===== src/rtl/i2c_resp_pkg.sv =====
// Shared types and constants for the I2C temperature-sensor responder.
//   state_e  : protocol state of the responder FSM
//   REG_*    : register indices selected by the pointer byte
//   ACK/NACK : SDA levels of the acknowledge bit
package i2c_resp_pkg;

    typedef enum logic [2:0] {
        ST_IDLE,
        ST_ADDR,
        ST_ADDR_ACK,
        ST_WR_DATA,
        ST_WR_ACK,
        ST_RD_DATA,
        ST_RD_ACK,
        ST_IGNORE
    } state_e;

    localparam logic REG_TEMP = 1'b0;
    localparam logic REG_CFG  = 1'b1;

    localparam logic ACK  = 1'b0;
    localparam logic NACK = 1'b1;

endpackage


===== src/rtl/i2c_line_cond.sv =====
// Line conditioning for the I2C responder: synchronizes SCL/SDA, optionally
// majority-filters them (macro I2C_GLITCH_FILTER_EN), and produces registered
// one-cycle pulses for SCL rise/fall and START/STOP, plus the SDA level
// aligned with those pulses.
//   clk, reset_n        : system clock, async active-low reset
//   scl_i, sda_i        : raw pad levels
//   scl_rise, scl_fall  : SCL edge pulses
//   start_det, stop_det : START / STOP condition pulses
//   sda_smp             : conditioned SDA, aligned with the pulses
module i2c_line_cond #(
    parameter int SYNC_STAGES = 2
) (
    input  logic clk,
    input  logic reset_n,
    input  logic scl_i,
    input  logic sda_i,
    output logic scl_rise,
    output logic scl_fall,
    output logic start_det,
    output logic stop_det,
    output logic sda_smp
);

    logic [SYNC_STAGES-1:0] scl_sync_q, scl_sync_d;
    logic [SYNC_STAGES-1:0] sda_sync_q, sda_sync_d;
    logic scl_c, sda_c;
    logic scl_prev_q, sda_prev_q;
    logic scl_rise_q, scl_rise_d, scl_fall_q, scl_fall_d;
    logic start_q, start_d, stop_q, stop_d, sda_smp_q;

    assign scl_sync_d = {scl_sync_q[SYNC_STAGES-2:0], scl_i};
    assign sda_sync_d = {sda_sync_q[SYNC_STAGES-2:0], sda_i};

`ifdef I2C_GLITCH_FILTER_EN
    // Two samples of history plus the current one; a level change must be
    // seen on two consecutive clocks, so single-cycle pulses never pass.
    function automatic logic maj3(input logic a, input logic b, input logic c);
        return (a & b) | (a & c) | (b & c);
    endfunction

    logic [1:0] scl_hist_q, scl_hist_d, sda_hist_q, sda_hist_d;
    logic scl_flt_q, scl_flt_d, sda_flt_q, sda_flt_d;

    assign scl_hist_d = {scl_hist_q[0], scl_sync_q[SYNC_STAGES-1]};
    assign sda_hist_d = {sda_hist_q[0], sda_sync_q[SYNC_STAGES-1]};
    assign scl_flt_d  = maj3(scl_sync_q[SYNC_STAGES-1], scl_hist_q[0], scl_hist_q[1]);
    assign sda_flt_d  = maj3(sda_sync_q[SYNC_STAGES-1], sda_hist_q[0], sda_hist_q[1]);

    always_ff @(posedge clk or negedge reset_n) begin
        if (!reset_n) begin
            scl_hist_q <= 2'b11;
            sda_hist_q <= 2'b11;
            scl_flt_q  <= 1'b1;
            sda_flt_q  <= 1'b1;
        end else begin
            scl_hist_q <= scl_hist_d;
            sda_hist_q <= sda_hist_d;
            scl_flt_q  <= scl_flt_d;
            sda_flt_q  <= sda_flt_d;
        end
    end

    assign scl_c = scl_flt_q;
    assign sda_c = sda_flt_q;
`else
    assign scl_c = scl_sync_q[SYNC_STAGES-1];
    assign sda_c = sda_sync_q[SYNC_STAGES-1];
`endif

    always_comb begin
        scl_rise_d = scl_c & ~scl_prev_q;
        scl_fall_d = ~scl_c & scl_prev_q;
        // SDA may only change with SCL low; a change with SCL held high on
        // both samples is a bus condition.
        start_d    = scl_c & scl_prev_q & sda_prev_q & ~sda_c;
        stop_d     = scl_c & scl_prev_q & ~sda_prev_q & sda_c;
    end

    // Lines reset to the idle-high bus level so release never looks like START.
    always_ff @(posedge clk or negedge reset_n) begin
        if (!reset_n) begin
            scl_sync_q <= '1;
            sda_sync_q <= '1;
            scl_prev_q <= 1'b1;
            sda_prev_q <= 1'b1;
            scl_rise_q <= 1'b0;
            scl_fall_q <= 1'b0;
            start_q    <= 1'b0;
            stop_q     <= 1'b0;
            sda_smp_q  <= 1'b1;
        end else begin
            scl_sync_q <= scl_sync_d;
            sda_sync_q <= sda_sync_d;
            scl_prev_q <= scl_c;
            sda_prev_q <= sda_c;
            scl_rise_q <= scl_rise_d;
            scl_fall_q <= scl_fall_d;
            start_q    <= start_d;
            stop_q     <= stop_d;
            sda_smp_q  <= sda_c;
        end
    end

    assign scl_rise  = scl_rise_q;
    assign scl_fall  = scl_fall_q;
    assign start_det = start_q;
    assign stop_det  = stop_q;
    assign sda_smp   = sda_smp_q;

endmodule


===== src/rtl/i2c_temp_responder.sv =====
// I2C target emulating the board temperature sensor. Register 0 is the
// read-only temperature (sampled from temp_in at the start of each read
// byte), register 1 a read/write configuration byte. The first write byte
// after the address selects the register pointer (bit 0).
// Optional macro I2C_GLITCH_FILTER_EN enables a 3-sample majority filter in
// the line conditioner.
//   clk, reset_n : system clock (>=16x SCL), async active-low reset
//   scl_i, sda_i : pad levels; sda_oe=1 pulls SDA low (open drain)
//   temp_in      : temperature, two's complement degrees C
//   cfg_out      : configuration register
//   busy         : set on own-address ACK, cleared on STOP/START/IGNORE
//   addr_hit     : one-cycle pulse when own address is ACKed
module i2c_temp_responder
    import i2c_resp_pkg::*;
#(
    parameter logic [6:0] ADDR        = 7'h48,
    parameter int         SYNC_STAGES = 2
) (
    input  logic       clk,
    input  logic       reset_n,
    input  logic       scl_i,
    input  logic       sda_i,
    output logic       sda_oe,
    input  logic [7:0] temp_in,
    output logic [7:0] cfg_out,
    output logic       busy,
    output logic       addr_hit
);

    logic scl_rise, scl_fall, start_det, stop_det, sda_smp;

    i2c_line_cond #(.SYNC_STAGES(SYNC_STAGES)) u_line_cond (
        .clk       (clk),
        .reset_n   (reset_n),
        .scl_i     (scl_i),
        .sda_i     (sda_i),
        .scl_rise  (scl_rise),
        .scl_fall  (scl_fall),
        .start_det (start_det),
        .stop_det  (stop_det),
        .sda_smp   (sda_smp)
    );

    state_e     state_q, state_d;
    logic [2:0] bit_cnt_q, bit_cnt_d;
    logic [6:0] shreg_q, shreg_d;
    logic [7:0] tx_q, tx_d, cfg_q, cfg_d;
    logic       ptr_q, ptr_d, first_q, first_d, rw_q, rw_d;
    logic       ack_seen_q, ack_seen_d;
    logic       sda_oe_q, sda_oe_d, busy_q, busy_d, addr_hit_q, addr_hit_d;
    logic [7:0] rx_byte, rd_load;

    assign rx_byte = {shreg_q, sda_smp};
    assign rd_load = (ptr_q == REG_CFG) ? cfg_q : temp_in;

    always_comb begin
        state_d    = state_q;
        bit_cnt_d  = bit_cnt_q;
        shreg_d    = shreg_q;
        tx_d       = tx_q;
        cfg_d      = cfg_q;
        ptr_d      = ptr_q;
        first_d    = first_q;
        rw_d       = rw_q;
        ack_seen_d = ack_seen_q;
        sda_oe_d   = sda_oe_q;
        busy_d     = busy_q;
        addr_hit_d = 1'b0;

        // Bus conditions take priority over any SCL edge in the same cycle.
        if (start_det) begin
            state_d    = ST_ADDR;
            bit_cnt_d  = 3'd0;
            ack_seen_d = 1'b0;
            sda_oe_d   = 1'b0;
            busy_d     = 1'b0;
        end else if (stop_det) begin
            state_d  = ST_IDLE;
            sda_oe_d = 1'b0;
            busy_d   = 1'b0;
        end else begin
            case (state_q)
                ST_ADDR: if (scl_rise) begin
                    shreg_d   = rx_byte[6:0];
                    bit_cnt_d = bit_cnt_q + 3'd1;
                    if (bit_cnt_q == 3'd7) begin
                        if (rx_byte[7:1] == ADDR) begin
                            state_d = ST_ADDR_ACK;
                            rw_d    = rx_byte[0];
                        end else begin
                            state_d = ST_IGNORE;
                            busy_d  = 1'b0;
                        end
                    end
                end
                // First SCL fall starts driving ACK; the second ends it.
                ST_ADDR_ACK: if (scl_fall) begin
                    if (!sda_oe_q) begin
                        sda_oe_d   = ~ACK;
                        addr_hit_d = 1'b1;
                        busy_d     = 1'b1;
                    end else begin
                        bit_cnt_d = 3'd0;
                        if (rw_q) begin
                            state_d  = ST_RD_DATA;
                            tx_d     = rd_load;
                            sda_oe_d = ~rd_load[7];
                        end else begin
                            state_d  = ST_WR_DATA;
                            first_d  = 1'b1;
                            sda_oe_d = 1'b0;
                        end
                    end
                end
                ST_WR_DATA: if (scl_rise) begin
                    shreg_d   = rx_byte[6:0];
                    bit_cnt_d = bit_cnt_q + 3'd1;
                    if (bit_cnt_q == 3'd7) begin
                        state_d = ST_WR_ACK;
                        if (first_q) begin
                            ptr_d   = rx_byte[0];
                            first_d = 1'b0;
                        end else if (ptr_q == REG_CFG) begin
                            cfg_d = rx_byte;
                        end
                    end
                end
                ST_WR_ACK: if (scl_fall) begin
                    if (!sda_oe_q) begin
                        sda_oe_d = ~ACK;
                    end else begin
                        sda_oe_d  = 1'b0;
                        state_d   = ST_WR_DATA;
                        bit_cnt_d = 3'd0;
                    end
                end
                // bit_cnt counts SCL rises already consumed by the master,
                // so the bit to present after a fall is 7 - bit_cnt.
                ST_RD_DATA: begin
                    if (scl_rise) begin
                        if (bit_cnt_q == 3'd7) begin
                            state_d    = ST_RD_ACK;
                            ack_seen_d = 1'b0;
                        end else begin
                            bit_cnt_d = bit_cnt_q + 3'd1;
                        end
                    end else if (scl_fall) begin
                        sda_oe_d = ~tx_q[3'd7 - bit_cnt_q];
                    end
                end
                ST_RD_ACK: begin
                    if (scl_rise) begin
                        if (sda_smp == NACK) begin
                            state_d = ST_IGNORE;
                            busy_d  = 1'b0;
                        end else begin
                            ack_seen_d = 1'b1;
                        end
                    end else if (scl_fall) begin
                        if (ack_seen_q) begin
                            state_d    = ST_RD_DATA;
                            bit_cnt_d  = 3'd0;
                            ack_seen_d = 1'b0;
                            tx_d       = rd_load;
                            sda_oe_d   = ~rd_load[7];
                        end else begin
                            sda_oe_d = 1'b0;
                        end
                    end
                end
                ST_IDLE, ST_IGNORE: ;
                default: state_d = ST_IDLE;
            endcase
        end
    end

    always_ff @(posedge clk or negedge reset_n) begin
        if (!reset_n) begin
            state_q    <= ST_IDLE;
            bit_cnt_q  <= 3'd0;
            shreg_q    <= 7'd0;
            tx_q       <= 8'h00;
            cfg_q      <= 8'h00;
            ptr_q      <= REG_TEMP;
            first_q    <= 1'b0;
            rw_q       <= 1'b0;
            ack_seen_q <= 1'b0;
            sda_oe_q   <= 1'b0;
            busy_q     <= 1'b0;
            addr_hit_q <= 1'b0;
        end else begin
            state_q    <= state_d;
            bit_cnt_q  <= bit_cnt_d;
            shreg_q    <= shreg_d;
            tx_q       <= tx_d;
            cfg_q      <= cfg_d;
            ptr_q      <= ptr_d;
            first_q    <= first_d;
            rw_q       <= rw_d;
            ack_seen_q <= ack_seen_d;
            sda_oe_q   <= sda_oe_d;
            busy_q     <= busy_d;
            addr_hit_q <= addr_hit_d;
        end
    end

    assign sda_oe   = sda_oe_q;
    assign cfg_out  = cfg_q;
    assign busy     = busy_q;
    assign addr_hit = addr_hit_q;

endmodule


===== config.mk =====
export PLATFORM = ihp-sg13g2
export DESIGN_NAME = i2c_temp_responder
export DESIGN_NICKNAME = d
export VERILOG_FILES = /design/src/rtl/i2c_resp_pkg.sv /design/src/rtl/i2c_line_cond.sv /design/src/rtl/i2c_temp_responder.sv
export SDC_FILE = /design/constraint.sdc
export NUM_CORES = 1
export LEC_CHECK = 0
export BUFFER_PORTS_ARGS = -buffer_cell sg13g2_buf_2
export CORE_UTILIZATION = 55
export DETAILED_ROUTE_END_ITERATION = 12
export PLACE_DENSITY_LB_ADDON = 0.12
export RECOVER_POWER = 50
export SYNTH_ARGS = -nofsm -noshare
export SYNTH_HDL_FRONTEND = slang
export SYNTH_SLANG_ARGS = --single-unit

===== constraint.sdc =====
create_clock -name clk -period 1.8 [get_ports clk]
set_clock_uncertainty 0.2 [all_clocks]
set_input_delay 0.18 -clock clk [delete_from_list [all_inputs] [get_ports clk]]
set_output_delay 0.18 -clock clk [all_outputs]
set_load 0.03 [all_outputs]

==> results of run 1 <==
==> flip-flops by register name, indices dropped and copies added, names as in the netlist, 2 cells and up <==
register                count
u_line_cond.sda_sync_q      2
tx_q                        8
bit_cnt_q                   3
state_q                     3
u_line_cond.scl_sync_q      2
cfg_out                     8
shreg_q                     7
==> what timing repair did <==
action	CTS	global route
hold endpoints to repair	6	0
setup buffers	0	0
hold buffers	5	0
==> stage by stage <==
| stage | utilization [%] | total power, mW | cell area [um2] | worst slack [ns] |
|---|---|---|---|---|
| 2_1_floorplan | - | 2.539 | 4362 | 0.3889 |
| 3_3_place_gp | 59.33 | 2.695 | 4556 | 0.1808 |
| 3_5_place_dp | 59.33 | 2.701 | 4556 | 0.1938 |
| 4_1_cts | 62.24 | 3.109 | 4779 | 0.1647 |
| 5_1_grt | 61.93 | 3.275 | 4756 | 0.03881 |
| 6_report | 61.93 | 3.104 | 4756 | 0.1458 |
==> cell families (layout without fill, tap and decap cells) <==
logic type      count (synthesis)  in the layout
compound gates                 49             49
buf+inv                        24             72
simple gates                  105            105
flops                          46             46
mux                            20             20
==> cells in the final DEF (no fill, tap or decap), types with 2 or more instances in the layout <==
cell           count
nand2_1           11
dfrbpq_1          46
a21oi_1           25
dlygate4sd3_1      5
nand2b_1           9
buf_2             10
nor3_1             5
and4_1             2
or4_1              2
and2_1             6
nor2b_1           15
or2_1              4
a21o_1             7
o21ai_1           10
a22oi_1            3
nand3b_1           4
a221oi_1           4
inv_1             13
buf_4             10
buf_1             33
nor4_1             5
mux4_1             2
nand4_1            6
nand3_1            6
nor2_1            24
mux2_1            18
==> power by group through the flow <==
stage	Combinational, mW	Sequential, mW	Clock [mW]
final	0.886	1.82	0.402
after global routing	0.981	1.84	0.453
after CTS	0.879	1.81	0.414
after detailed placement	0.868	1.83	0
after global placement	0.864	1.83	0
after floorplan	0.741	1.80	0
==> metal layers <==
layer,vias up,routed length (um)
Metal3,37,3271
Metal5,-,0
Metal4,0,181
Metal1,989,-
Metal2,874,3689
==> final timing paths <==
check                                             to                 startpoint  cells past startpoint  slack (ns)
setup / recovery                        bit_cnt_q[0]                 state_q[2]                      6        0.15
setup reg to reg                        bit_cnt_q[0]                 state_q[2]                      6        0.15
hold / removal             u_line_cond.sda_sync_q[1]  u_line_cond.sda_sync_q[0]                      0      -0.001
min in group asynchronous                 shreg_q[5]                    reset_n                      2        0.34
hold reg to reg            u_line_cond.sda_sync_q[1]  u_line_cond.sda_sync_q[0]                      0      -0.001
max in group asynchronous                    tx_q[4]                    reset_n                      4        0.50
==> final cells by class <==
cell class	count	area [um2]	area share (%)
Sequential cell	46	2253	47.39
Multi-Input combinational cell	174	1867	39.26
Timing Repair Buffer	49	426.4	8.966
Clock buffer	9	130.6	2.747
Inverter	12	67.13	1.412
Clock inverter	2	10.89	0.2289
==> worst max-delay path: stages, from the launching register on <==
cell      delay [ns]
dfrbpq_1        0.26
buf_1           0.15
nand2_2         0.10
and2_1          0.15
a221oi_1        0.38
nand4_1         0.20
a21oi_1         0.08
==> key figures, run 1 <==
Outcome
  • Failing checks: hold timing
  • Outcome: finished, violations left

Routing
  • WL/cell: 24.46 um
  • Detail Route Antenna Nets: 0
  • DRC viols: 0
  • Initial DRC count: 177
  • WL final: 7.143 mm
  • Drt first pass iters: 4
  • Vias after detailed routing: 1,900
  • DR vias/cell: 6.507

CTS
  • Skew-Pair Late Insertion Delay: 0.22 ns
  • Clock Tree Root: buf_4
  • Clock Pin Slew Worst Setup and Hold Paths: 0.05 ns
  • CTS tree: built
  • Num CTS Buffers: 9
  • Cts repair resizes: 0
  • CTS H-tree lvls: 3
  • CTS Buffer Depth: 2
  • Clock Sinks: between 40 and 50

Logic synthesis
  • Largest family of logic cells by synthesized area: simple AND/OR/NAND/NOR gates
  • Dominant cell type by area after synthesis: dfrbpq_1
  • Most common cell in the synthesized netlist: dfrbpq_1
  • Syn Area/Cell: about 18 um2
  • Top cells by area, synth: dfrbpq_1 (52%), mux2_1 (7.5%), a21oi_1 (5.2%), nor2_1 (4.0%), nor2b_1 (3.1%)
  • Simple-gate portion of the synthesized area: 22.17%
  • Xor-xnor portion of the synthesized cell area: 0%
  • Cells after Synth: 244
  • Prevailing post-synth register cell: dfrbpq_1
  • Post-Syn Area: between 4000 and 5000 um2
  • Compound-Gate Fraction of Synth Area: 11.40%
  • Sequential fraction of the synthesis area: about half
  • Yosys reg bits: 46
  • Netlist cell types: 32
  • Synth Net Count: 256
  • Syn. warnings: 1
  • Mux share of post-synthesis cell area: 9.235%
  • Top-area cell type share of the netlist area: 51.67%
  • Commonest cells post-synth: dfrbpq_1 (46), a21oi_1 (25), nor2_1 (24)

Critical path
  • Crit path required time: roughly 1.7 ns
  • Startpoint Class: register
  • WS Path Type: reg -> reg
  • CP arrival: 1.55 ns
  • Crit path capture type: register
  • Worst-path fanout max: 8

Place
  • DP Cell Count: 276
  • Buffers added on ports: 22
  • HPWL Detailed: 5.470 mm
  • RD Place Congestion: approximately 0.46

Global routing
  • Gr ovfl total: 0
  • GR Layer Usage Metal2: 16.95%
  • Grt Metal4 use: 0%
  • Busiest metal layer after global routing: Metal2
  • Gr usage total: 6.769%
  • First-pass GRT wire length: 11.88 mm
  • Vias in the first global route: 1,973
  • Initial antenna violation count: 0
  • Grt Metal3 use: a little over a tenth
  • Largest net degree at the start of global routing: 9

Power and ir drop
  • Peak supply drop: 0.005142 V
  • Combinational share of power: about 28%
  • Switch Pwr: 0.8359 mW
  • Lkg Pwr: 202.9 nW
  • Net switching fraction of the power: 26.93%
  • Sequential power share: 58.5%
  • Power density over the cells: about 650 nW/um2
  • Clk pwr share: a little over an eighth
  • Cell-internal power: 2.268 mW

Timing
  • Setup TNS: 0 ns
  • Min Hold Slack: -0.0009720 ns
  • RSZ-0062 raised after global routing: false
  • Setup violations, final: 0
  • Final Max Tran Viols: 0
  • Period minus WS final: 1.654 ns
  • Relative slew slack: 84.39%
  • Fin. Hold Viols: 1
  • Least-Margin Pin Slew: 0.3914 ns
  • Crit share post-route: approximately nine tenths
  • Max Clk Rate: a little over 600 MHz
  • Max-fanout violation count: 0

Final layout
  • Fill count: 410
  • Cell Count, Final, Fillers Out: 292
  • Layout cell share with drive strength beyond 1: 8.562%
  • Layout Nets: about 300
  • Antenna fix cells: 0
  • Area delta synth->final: 9.027%

Floorplanning
  • Die width: 124.1 um
  • I/O pin count: 23
  • Well Taps: 0
  • Starting density of the core: 56.81%
  • Die area: 15,390 um2
  • Core Area: 7679 um2
  • Die height: 124.1 um
  • # rows: 23

Flow run
  • Max-cap check violation count: 0

Min path
  • Worst Hold Class: reg -> reg
No activity file was read; power rests on OpenSTA's default activity.
==> inputs of run 2 (changes only) <==
--- a/config.mk
+++ b/config.mk
@@ -6,7 +6,7 @@
 export NUM_CORES = 1
 export LEC_CHECK = 0
 export BUFFER_PORTS_ARGS = -buffer_cell sg13g2_buf_2
-export CORE_UTILIZATION = 55
+export CORE_UTILIZATION = 33
 export DETAILED_ROUTE_END_ITERATION = 12
 export PLACE_DENSITY_LB_ADDON = 0.12
 export RECOVER_POWER = 50
==> key figures, run 2 (synthesized netlist as in run 1, its figures left out) <==
CTS
  • Post-CTS setup buffers: 0 (unchanged)
  • CTS H-tree lvls: 3 (unchanged)
  • Clock Sinks: 46 (unchanged)
  • Cts repair resizes: 0 (unchanged)
  • Clock Tree Root: buf_4 (unchanged)
  • CTS tree: built (unchanged)
  • Clock Pin Slew Worst Setup and Hold Paths: 0.05 ns (about the same)
  • Num CTS Buffers: 9 (unchanged)
  • Skew-Pair Late Insertion Delay: 0.24 ns (was 0.22 ns)
  • CTS Buffer Depth: 2 (unchanged)

Routing
  • WL final: 8.157 mm (was 7.143 mm)
  • Vias after detailed routing: 1,916 (was 1,900)
  • Initial DRC count: 89 (was 177)
  • Detail Route Antenna Nets: 0 (unchanged)
  • Drt first pass iters: 4 (unchanged)
  • WL/cell: 27.56 um (was 24.46 um)
  • DR vias/cell: 6.473 (was 6.507)
  • DRC viols: 0 (unchanged)

Min path
  • Worst Hold Class: reg -> reg (unchanged)
  • Hold depth: 0 (unchanged)
  • WHS Endpoint: u_line_cond.sda_sync_q[1] (unchanged)
  • Hold path start: u_line_cond.sda_sync_q[0] (unchanged)

Final layout
  • Most common cell after layout, fill and taps aside: dfrbpq_1 (unchanged)
  • Layout Nets: 308 (was 304)
  • Commonest non-fill, non-tap cells in the layout: dfrbpq_1 (46), buf_1 (26), a21oi_1 (25) (was dfrbpq_1 (46), buf_1 (33), a21oi_1 (25))
  • Antenna fix cells: 0 (unchanged)
  • Area delta synth->final: 9.692% (was 9.027%)
  • Layout cell share with drive strength beyond 1: 12.84% (was 8.562%)

Outcome
  • Outcome: finished, violations left (unchanged)
  • Failing checks: hold timing (unchanged)

Critical path
  • Crit path required time: 1.71 ns (was 1.70 ns)
  • FF-to-FF setup slack: 0.12 ns (was 0.15 ns)
  • Worst path slowest cell: a221oi_1 (unchanged)
  • Crit path buffers/inverters: 1 (unchanged)
  • Worst r2r path cells: 6 (unchanged)
  • CP arrival: 1.59 ns (was 1.55 ns)
  • Worst-path fanout max: 8 (unchanged)
  • Worst path max stage delay: 0.35 ns (was 0.38 ns)
  • WS Path Type: reg -> reg (unchanged)
  • CP cell instances: buf_1 > nand2_2 > and2_1 > a221oi_1 > nand4_1 > a21oi_1 (unchanged)
  • FF-to-FF Start: state_q[2] (unchanged)
  • R2r endpoint: bit_cnt_q[0] (unchanged)
  • CP top delay family: simple AND/OR/NAND/NOR gates (was compound AO/OA/AOI/OAI gates)
  • Crit path capture type: register (unchanged)
  • Startpoint Class: register (unchanged)

Power and ir drop
  • Cell-internal power: 2.275 mW (was 2.268 mW)
  • Clk pwr share: 13.4% (was 13.0%)
  • Switch Pwr: 0.8652 mW (was 0.8359 mW)
  • Combinational share of power: 29.3% (was 28.5%)
  • Sequential power share: 57.4% (was 58.5%)
  • Power density over the cells: 656.5 nW/um2 (was 652.6 nW/um2)
  • Net switching fraction of the power: 27.54% (was 26.93%)
  • Peak supply drop: 0.005426 V (was 0.005142 V)
  • Lkg Pwr: 531.7 nW (was 202.9 nW)

Timing
  • Crit share post-route: 93.15% (was 91.90%)
  • RSZ-0062 raised after global routing: false (unchanged)
  • Setup violations, final: 0 (unchanged)
  • Least-Margin Pin Slew: 0.3717 ns (was 0.3914 ns)
  • Relative slew slack: 85.18% (was 84.39%)
  • Max Clk Rate: 596.4 MHz (was 604.5 MHz)
  • Period minus WS final: 1.677 ns (was 1.654 ns)
  • Setup TNS: 0 ns (unchanged)
  • Max-fanout violation count: 0 (unchanged)
  • Setup slack after layout: 0.1233 ns (was 0.1458 ns)
  • Min Hold Slack: -0.001408 ns (was -0.0009720 ns)
  • Final Max Tran Viols: 0 (unchanged)
  • Fin. Hold Viols: 1 (unchanged)

Place
  • Setup WS pre-CTS: 0.1859 ns (was 0.1938 ns)
  • Buffers added on ports: 22 (unchanged)
  • HPWL Detailed: 6.292 mm (was 5.470 mm)
  • RD Place Congestion: 0.4822 (was 0.4629)

Floorplanning
  • # rows: 30 (was 23)
  • Well Taps: 0 (unchanged)
  • Die width: 150.0 um (was 124.1 um)
  • Die height: 150.0 um (was 124.1 um)
  • Starting density of the core: 33.67% (was 56.81%)
  • Die area: 22,490 um2 (was 15,390 um2)
  • I/O pin count: 23 (unchanged)
  • Core Area: 12,950 um2 (was 7679 um2)

Global routing
  • First-pass GRT wire length: 13.22 mm (was 11.88 mm)
  • Vias in the first global route: 2,045 (was 1,973)
  • Grt Metal3 use: 8.755% (was 10.89%)
  • Initial antenna violation count: 0 (unchanged)
  • Gr usage total: 5.353% (was 6.769%)
  • Largest net degree at the start of global routing: 9 (unchanged)
  • Grt Metal4 use: 0.08237% (was 0%)
  • Gr ovfl total: 0 (unchanged)
  • Busiest metal layer after global routing: Metal2 (unchanged)
  • GR Layer Usage Metal2: 13.04% (was 16.95%)

Flow run
  • Max-cap check violation count: 0 (unchanged)
==> run 2: power by group through the flow <==
stage                     Combinational (mW)  Sequential, mW  Clock, mW
after global placement                 0.923            1.82          0
after global routing                    1.02            1.83      0.474
after CTS                              0.915            1.80      0.436
after detailed placement               0.908            1.82          0
after floorplan                        0.741            1.80          0
final                                  0.920            1.80      0.420
==> run 2: area by class of cell <==
class | instances | area (um2)
clock buffer | 9 | 130.6
inverter | 12 | 67.13
multi-input combinational | 174 | 1867
clock inverter | 2 | 10.89
fill | 822 | 8170
timing repair buffer | 53 | 455.4
sequential | 46 | 2253
==> run 2: worst max-delay path by stage <==
stage / slack [ns] / end / cells after the start / startpoint
6_report: 0.12 / bit_cnt_q[0] / 6 / state_q[2]
4_1_cts: 0.16 / bit_cnt_q[0] / 6 / state_q[2]
5_1_grt: 0.007 / bit_cnt_q[0] / 6 / state_q[2]
3_3_place_gp: 0.19 / bit_cnt_q[0] / 6 / state_q[1]
2_1_floorplan: 0.39 / state_q[1] / 5 / sda_oe
3_5_place_dp: 0.19 / bit_cnt_q[0] / 6 / state_q[2]
==> run 2: what timing repair did <==
item	4_1_cts	5_1_grt
endpoints found under the hold margin	3	0
endpoints found under the setup margin	0	1
hold buffers	3	0
==> run 2: per-layer routing <==
layer / wire length, um / up-vias
Metal4: 206 / 0
Metal2: 4212 / 869
Metal1: - / 1002
Metal3: 3738 / 45
Metal5: 0 / -
==> run 2: through the flow <==
step / std cells / util [%] / instance area (um2) / hold slack [ns] / total power, mW
finish: 296 / 36.93 / 4785 / -0.001408 / 3.141
global route: 296 / 36.93 / 4785 / 0.0002158 / 3.328
CTS: 296 / 36.95 / 4786 / 0.0005441 / 3.155
detailed placement: 282 / 35.48 / 4596 / -0.01452 / 2.731
global placement: 282 / 35.48 / 4596 / -0.01483 / 2.745
floorplan: 244 / - / 4362 / -0.01642 / 2.539
